File: src/rtl/serial_parity_pkg.sv
// Shared types and helpers for the serial parity tracker.
package serial_parity_pkg;

  typedef enum logic {
    S_EVEN = 1'b0,
    S_ODD  = 1'b1
  } state_e;

  // Saturation value of an unsigned counter that is w bits wide.
  function automatic logic [31:0] cnt_sat(input int unsigned w);
    return (32'd1 << w) - 32'd1;
  endfunction

endpackage

File: src/rtl/serial_parity_fsm.sv
// Two-state parity FSM with a registered, polarity-selectable parity output.
//  state  | meaning
//  S_EVEN | even number of ones accepted since the last restart
//  S_ODD  | odd number of ones accepted since the last restart
module serial_parity_fsm
  import serial_parity_pkg::*;
#(
  parameter bit ODD_PARITY = 1'b0
) (
  input  logic clk,
  input  logic rst_n,
  input  logic clear_i,
  input  logic load_i,
  input  logic toggle_i,
  input  logic x_i,
  output logic p_o
);

  state_e state_q, state_d;

  always_ff @(posedge clk) begin
    if (!rst_n) state_q <= S_EVEN;
    else        state_q <= state_d;
  end

  always_comb begin
    state_d = state_q;
    if (clear_i)       state_d = S_EVEN;
    else if (load_i)   state_d = x_i ? S_ODD : S_EVEN;
    else if (toggle_i) state_d = (state_q == S_ODD) ? S_EVEN : S_ODD;
  end

  assign p_o = (state_q == S_ODD) ^ ODD_PARITY;

endmodule

File: src/rtl/serial_parity.sv
// Serial parity tracker: bit counter, optional fixed-length framing, clear.
module serial_parity
  import serial_parity_pkg::*;
#(
  parameter bit          ODD_PARITY = 1'b0,
  parameter int unsigned FRAME_LEN  = 0,
  parameter int unsigned CNT_W      = 8
) (
  input  logic             clk,
  input  logic             rst_n,
  input  logic             x,
  input  logic             en,
  input  logic             clr,
  output logic             p,
  output logic             frame_done,
  output logic [CNT_W-1:0] bit_cnt
);

  localparam logic [CNT_W-1:0] CNT_SAT = CNT_W'(cnt_sat(CNT_W));
  localparam logic [CNT_W-1:0] FRAME_N = CNT_W'(FRAME_LEN);
  localparam logic [CNT_W-1:0] CNT_ONE = CNT_W'(1);
  localparam bit               FRAMED  = (FRAME_LEN != 0);

  logic [CNT_W-1:0] cnt_q, cnt_d;
  logic             fd_q, fd_d;
  logic             frame_full, fsm_clear, fsm_load, fsm_toggle;

  // A completed frame stays "full" through idle cycles until the next accepted bit.
  assign frame_full = FRAMED && (cnt_q == FRAME_N);
  assign fsm_clear  = clr & ~en;
  assign fsm_load   = en & (clr | frame_full);
  assign fsm_toggle = en & ~fsm_load & x;

  always_comb begin
    cnt_d = cnt_q;
    if (fsm_clear)                     cnt_d = '0;
    else if (fsm_load)                 cnt_d = CNT_ONE;
    else if (en && (cnt_q != CNT_SAT)) cnt_d = cnt_q + CNT_ONE;
    fd_d = FRAMED && en && (cnt_d == FRAME_N);
  end

  always_ff @(posedge clk) begin
    if (!rst_n) begin
      cnt_q <= '0;
      fd_q  <= 1'b0;
    end else begin
      cnt_q <= cnt_d;
      fd_q  <= fd_d;
    end
  end

  serial_parity_fsm #(
    .ODD_PARITY(ODD_PARITY)
  ) u_fsm (
    .clk     (clk),
    .rst_n   (rst_n),
    .clear_i (fsm_clear),
    .load_i  (fsm_load),
    .toggle_i(fsm_toggle),
    .x_i     (x),
    .p_o     (p)
  );

  assign bit_cnt    = cnt_q;
  assign frame_done = fd_q;

endmodule

File: config.mk
export PLATFORM = asap7
export DESIGN_NAME = serial_parity
export DESIGN_NICKNAME = d
export VERILOG_FILES = /design/src/rtl/serial_parity_pkg.sv /design/src/rtl/serial_parity_fsm.sv /design/src/rtl/serial_parity.sv
export SDC_FILE = /design/constraint.sdc
export NUM_CORES = 1
export LEC_CHECK = 0
export BUFFER_PORTS_ARGS = -buffer_cell BUFx2_ASAP7_75t_R
export CAP_MARGIN = 10
export CORE_MARGIN = 1
export CORE_UTILIZATION = 31
export CORNER = TC
export DETAILED_ROUTE_END_ITERATION = 8
export PLACE_DENSITY = 0.61
export SLEW_MARGIN = 40
export SYNTH_ARGS = -nofsm -noshare
export SYNTH_HDL_FRONTEND = slang
export SYNTH_SLANG_ARGS = --single-unit
export TNS_END_PERCENT = 20
File: constraint.sdc
# times in ps, capacitances in fF
create_clock -name clk -period 678 [get_ports clk]
set_input_delay 33.9 -clock clk [delete_from_list [all_inputs] [get_ports clk]]
set_output_delay 33.9 -clock clk [all_outputs]
set_load 1 [all_outputs]
==> metrics.txt, run 1 <==
Achievable Freq=4420 MHz; global route overflow=0; Sequential Power Share=53.9%; post-layout util=between 40 and 50%; die area=between 40 and 50 um^2; clock share of power=37.4%; NumNets Final=79; Synth Cell Area=6.63 um^2; worst r2r path cells=4; Slew headroom=82.8%; final hold slack=about 14 ps; DR DRC count=0; # diodes=0; vias in the first global route=496; Placed Cells=~100; vias=between 500 and 600; Avg Vias per Cell=4.97; Final HPWL DP=98.9 um; switching share of power=23.5%; Num CTS Buffers=3; postcts setup bufs=0; most common cell after layout, fill and taps aside=BUFx2; M2 WL=44 um; P_int=23.3 uW; area grow syn2layout=31.6%; first-pass GRT wire length=~200 um; Final WS setup=452 ps; die height=around 6.6 um; largest net degree at the start of global routing=8; Slew @ Worst Pin=55.1 ps; pwr dens=3480 nW/um^2; crit path DAT=about 250 ps; fillcell total=approximately 120; Die W=6.63 um; Peak VDD IR=around 0.95 mV; Worst Setup End Kind=flop; Routed WL=119 um; clk_skew=2.04 ps; Worst Path Class, Setup=flop to flop; YS warnings=1; num ports=15; I/O Buffers=13; Routed Antenna Nets=0; Final Max Tran Viols=0; share of cells above drive strength 1=32.9%; startpoint class of the critical path=flop; pre-CTS setup slack=449 ps; status=finished clean; Post-Layout Inst Area=~8.7 um^2; Clock Path Buffers=2; WHS Path Cells=2; max-cap violation count=0; fin crit period=between 200 and 250 ps; sequential share of the synthesized area=39.6%; Pleak=7.11 nW; CORE AREA=19.8 um^2; Finish-stage setup viols=0; Worst-Skew Late Latency=38 ps; Mapped Cells=57; GP Congestion=0.465; Wirelength per Cell=between 1 and 1.5 um; Global Route Usage Sum=3.82%; CTS root buf=BUFx2; RSZ-0062 raised after global routing=false; CTS tree=done; drt pass-1 iters=2; final-report hold violation count=0; Psw=between 7 and 8 uW; Synth Flop Type=DFFHQNx1; DR WL M3=50 um; hold buffer count at CTS=0; starting density of the core=33.5%; post-CTS resize count=0; # rows=16; fin cells=105; initial DRC count=6; synth unique cells=18; H-Tree Depth=1; # clock sinks=9; Tcrit/Tclk final=33.4%; synthesized flop and latch total=9; Reg clk slew, reported paths=18 ps; setup TNS=0 ps; Mean Syn Cell Area=0.116 um^2; total power=30.4 uW; CP required=705 ps; area of the multi-input gates=3.37 um^2; combinational share of power=under 10%; Seq. cell area=about 2.6 um^2; hold crit path type=input port to flop; critical path peak fanout=5; M4 WL=14 um; syn_nets=62; FFs w/ async S/R, synth=0%; DP Area=8.44 um^2; commonest cells after routing, fill and taps aside=BUFx2 (17), INVx1 (12), DFFHQNx1 (9)
==> kinds of logic (layout without fill, tap and decap cells) <==
family                 count (synthesis)  after routing  share of synthesized area (%)
buffers and inverters                 13             29                           9.01
other                                  1              1                          0.659
flip-flops                             9              9                           39.6
AND/OR/NAND/NOR                       23             23                           31.9
AO/OA/AOI/OAI                         11             11                           18.9
==> power groups by stage <==
stage,registers (mW),clock network (mW),logic (mW)
floorplan,0.0169,0,0.00174
global placement,0.0169,0,0.00265
detailed placement,0.0169,0,0.00268
CTS,0.0164,0.0117,0.00269
global route,0.0163,0.0123,0.00284
finish,0.0164,0.0114,0.00267
==> critical path: stages, from the launching register on <==
cell and delay (ps):
DFFHQNx1 67, OR4x1 48, OR4x1 53, NAND2x1 16, AND3x2 29
==> final cells by class <==
type,count,area share (%)
Clock buffer,4,3.34
Tie cell,1,0.501
Sequential cell,9,30.1
Multi-Input combinational cell,34,38.6
Tap cell,32,10.7
Timing Repair Buffer,13,10.9
Inverter,12,6.01
==> Yosys cell counts, types with 2 or more instances <==
cell type	number	area [um^2]
OR3x1	5	0.437
AOI21x1	2	0.233
NOR2x1	2	0.175
NAND2x1	3	0.262
INVx1	12	0.525
OA21x2	2	0.204
OA211x2	2	0.233
OR4x1	6	0.612
AO21x1	2	0.175
AND3x1	4	0.350
OAI21x1	2	0.233
DFFHQNx1	9	2.62
==> layer usage <==
layer | up-vias | GRT usage (%) | share of wire (%)
M5 | 0 | 3.21 | 8.4
M1 | 223 | - | -
M6 | 0 | 0 | 0
M2 | 265 | 7.12 | 37
M7 | - | 0 | 0
M4 | 11 | 2.55 | 12
M3 | 23 | 6.36 | 42
==> registers in the layout (all words and copies together) (netlist names) <==
name / flops
bit_cnt: 8
u_fsm.p_o: 1
==> worst paths after layout <==
kind / startpoint / end / slack, ps
min: rst_n / bit_cnt[0]$_SDFFE_PP0P_ / 14
max: bit_cnt[4]$_SDFFE_PP0P_ / bit_cnt[6]$_SDFFE_PP0P_ / 452
min reg2reg: bit_cnt[3]$_SDFFE_PP0P_ / bit_cnt[3]$_SDFFE_PP0P_ / 59
max reg2reg: bit_cnt[4]$_SDFFE_PP0P_ / bit_cnt[6]$_SDFFE_PP0P_ / 452
No activity file was read; power rests on OpenSTA's default activity.
==> run 2, diff against run 1 <==
Settings changed: PLACE_DENSITY 0.61 to 0.62.
Clock period 678 ps to 200 ps, I/O delays scaled along.
==> run 2 against run 1 <==
Net effect: the flow now finishes with violations (negative setup slack); sequential power rose to 3.3 times the previous value; register-to-register slack got worse by 460 ps; global-route usage up 0.44 points; highest routed layer unchanged.
==> metrics.txt, run 2 (same netlist as run 1, synthesis figures left out) <==
status=complete, but fails checks; violated checks=negative setup slack; hold crit path type=input port to flop; crit path DAT=231 ps (-22 ps); # clock sinks=9 (unchanged); largest net degree at the start of global routing=7 (-1); area grow syn2layout=49.9%; R2R Setup Slk=-4 ps (-456 ps); Reg2Reg Capture Point=bit_cnt[6]$_SDFFE_PP0P_; global route overflow=0 (unchanged); CP delay by family, top=simple AND/OR/NAND/NOR gates; commonest cells after routing, fill and taps aside=BUFx2 (18), BUFx3 (13), INVx1 (12); Die W=6.63 um (unchanged); Slew headroom=84.4% (+1.7 points); Avg Vias per Cell=4.92 (-0.95%); clk_skew=1.99 ps (-0.0525 ps); most common cell after layout, fill and taps aside=BUFx2; Worst-Skew Late Latency=39 ps (about the same); Routed Antenna Nets=0 (unchanged); Final WS setup=-3.97 ps (-456 ps); critical-path cell list=OR4x1, OR4x1, NAND2x1, AND3x2; slowest cell on the critical path=DFFHQNx1; Largest register FFs=8 (unchanged); Final Max Tran Viols=0 (unchanged); CP dominant cell by count=OR4x1; initial DRC count=0 (-6); max-cap violation count=0 (unchanged); # diodes=0 (unchanged); # rows=16 (unchanged); vias in the first global route=580 (+17%); fin crit period=204 ps (-22.2 ps); Worst Path Class, Setup=flop to flop; postcts setup bufs=0 (unchanged); Clock Path Buffers=2 (unchanged); num ports=15 (unchanged); Finish-stage setup viols=2 (+2); Global Route Usage Sum=4.26% (+0.44 points); share of cells above drive strength 1=43.7% (+11 points); area of the multi-input gates=3.37 um^2 (unchanged); Worst Setup End Kind=flop; Final HPWL DP=105 um (+6.0%); first-pass GRT wire length=226 um (+11%); Tcrit/Tclk final=102% (+69 points); RSZ-0062 raised after global routing=true; H-Tree Depth=1 (unchanged); Seq. cell area=2.62 um^2 (unchanged); max incr delay on CP=55 ps (-13 ps); drt pass-1 iters=1 (-1); startpoint class of the critical path=flop; CP Buf/Inv Count=0 (unchanged); worst r2r path cells=4 (unchanged); Achievable Freq=4900 MHz (+11%); starting density of the core=33.5% (unchanged); die area=43.9 um^2 (unchanged); pwr dens=10,700 nW/um^2 (+210%); HP Start=rst_n; pre-CTS setup slack=-11.4 ps (-461 ps); Slew @ Worst Pin=49.8 ps (-5.37 ps); critical path peak fanout=4 (-1); Wirelength per Cell=1.09 um (-3.6%); die height=6.63 um (unchanged); Crit Reg-Reg Startpoint=bit_cnt[4]$_SDFFE_PP0P_; CP required=227 ps (-478 ps); final-report hold violation count=0 (unchanged); NumNets Final=93 (+18%); CORE AREA=19.8 um^2 (unchanged); Peak VDD IR=3.22 mV (+240%); WHS Path Cells=3 (+1); DR DRC count=0 (unchanged); Routed WL=130 um (+9.2%); Num CTS Buffers=3 (unchanged); I/O Buffers=13 (unchanged); WHS Endpoint=bit_cnt[0]$_SDFFE_PP0P_; setup TNS=-6.19 ps (-6.19 ps); fillcell total=121 (+2.5%); CTS root buf=BUFx2; GP Congestion=0.458 (-1.5%); CTS tree=done; vias=586 (+12%); total power=106 uW (+250%); Pleak=9.62 nW (+35%); Reg clk slew, reported paths=19 ps (about the same)
run 2: cell count changes in the layout (fill, tap and decap cells not counted):
cell | before | now
BUFx3 | 0 | 13
BUFx2 | 17 | 18
run 2: what timing repair did:
action | 4_1_cts | 5_1_grt
hold endpoints to repair | 2 | 0
endpoints found under the setup margin | 5 | 7
hold buffers | 1 | 0
gates resized for setup | 0 | 0
pin swaps | 5 | 1
run 2: where the power goes:
part | switching [mW] | internal [mW]
registers | 0.000617 | 0.0542
clock network | 0.0191 | 0.0202
logic | 0.00579 | 0.00638
run 2: worst max path at each step:
stage	startpoint	end	slack [ps]	depth (start not counted)
6_report	bit_cnt[4]$_SDFFE_PP0P_	bit_cnt[6]$_SDFFE_PP0P_	-4	4
3_5_place_dp	bit_cnt[5]$_SDFFE_PP0P_	bit_cnt[6]$_SDFFE_PP0P_	-11	4
4_1_cts	bit_cnt[3]$_SDFFE_PP0P_	bit_cnt[6]$_SDFFE_PP0P_	-4	4
5_1_grt	bit_cnt[3]$_SDFFE_PP0P_	bit_cnt[6]$_SDFFE_PP0P_	-10	4
2_1_floorplan	bit_cnt[4]$_SDFFE_PP0P_	bit_cnt[6]$_SDFFE_PP0P_	-20	4
3_3_place_gp	bit_cnt[5]$_SDFFE_PP0P_	bit_cnt[6]$_SDFFE_PP0P_	-12	4
run 2: area by class of cell:
cell class | count | area share, %
Sequential cell | 9 | 26.4
Tap cell | 32 | 9.38
Multi-Input combinational cell | 34 | 33.9
Tie cell | 1 | 0.440
Clock buffer | 4 | 2.93
Timing Repair Buffer | 27 | 21.7
Inverter | 12 | 5.28
run 2: stage by stage:
step	hold slack (ps)	area, um^2	instances	util [%]
after floorplan	11.9	6.63	57	-
after global placement	34.1	9.58	114	48.3
after detailed placement	34.5	9.58	114	48.3
after CTS	6.93	9.94	119	50.1
after global routing	7.41	9.94	119	50.1
final	7.20	9.94	119	50.1
run 2: layer usage:
metal / wire length [um] / vias to the layer above / global-route usage (%) / share of wire, %
M7: 0 / - / 0 / 0
M6: 0 / 0 / 0 / 0
M5: 13 / 0 / 4.02 / 10
M4: 11 / 12 / 1.67 / 8.5
M3: 54 / 24 / 7.41 / 42
M2: 50 / 299 / 8.25 / 38
M1: - / 251 / - / -
run 2: tightest hold or removal path: stages:
cell and delay (ps):
BUFx2 15, BUFx2 20, AND3x1 16
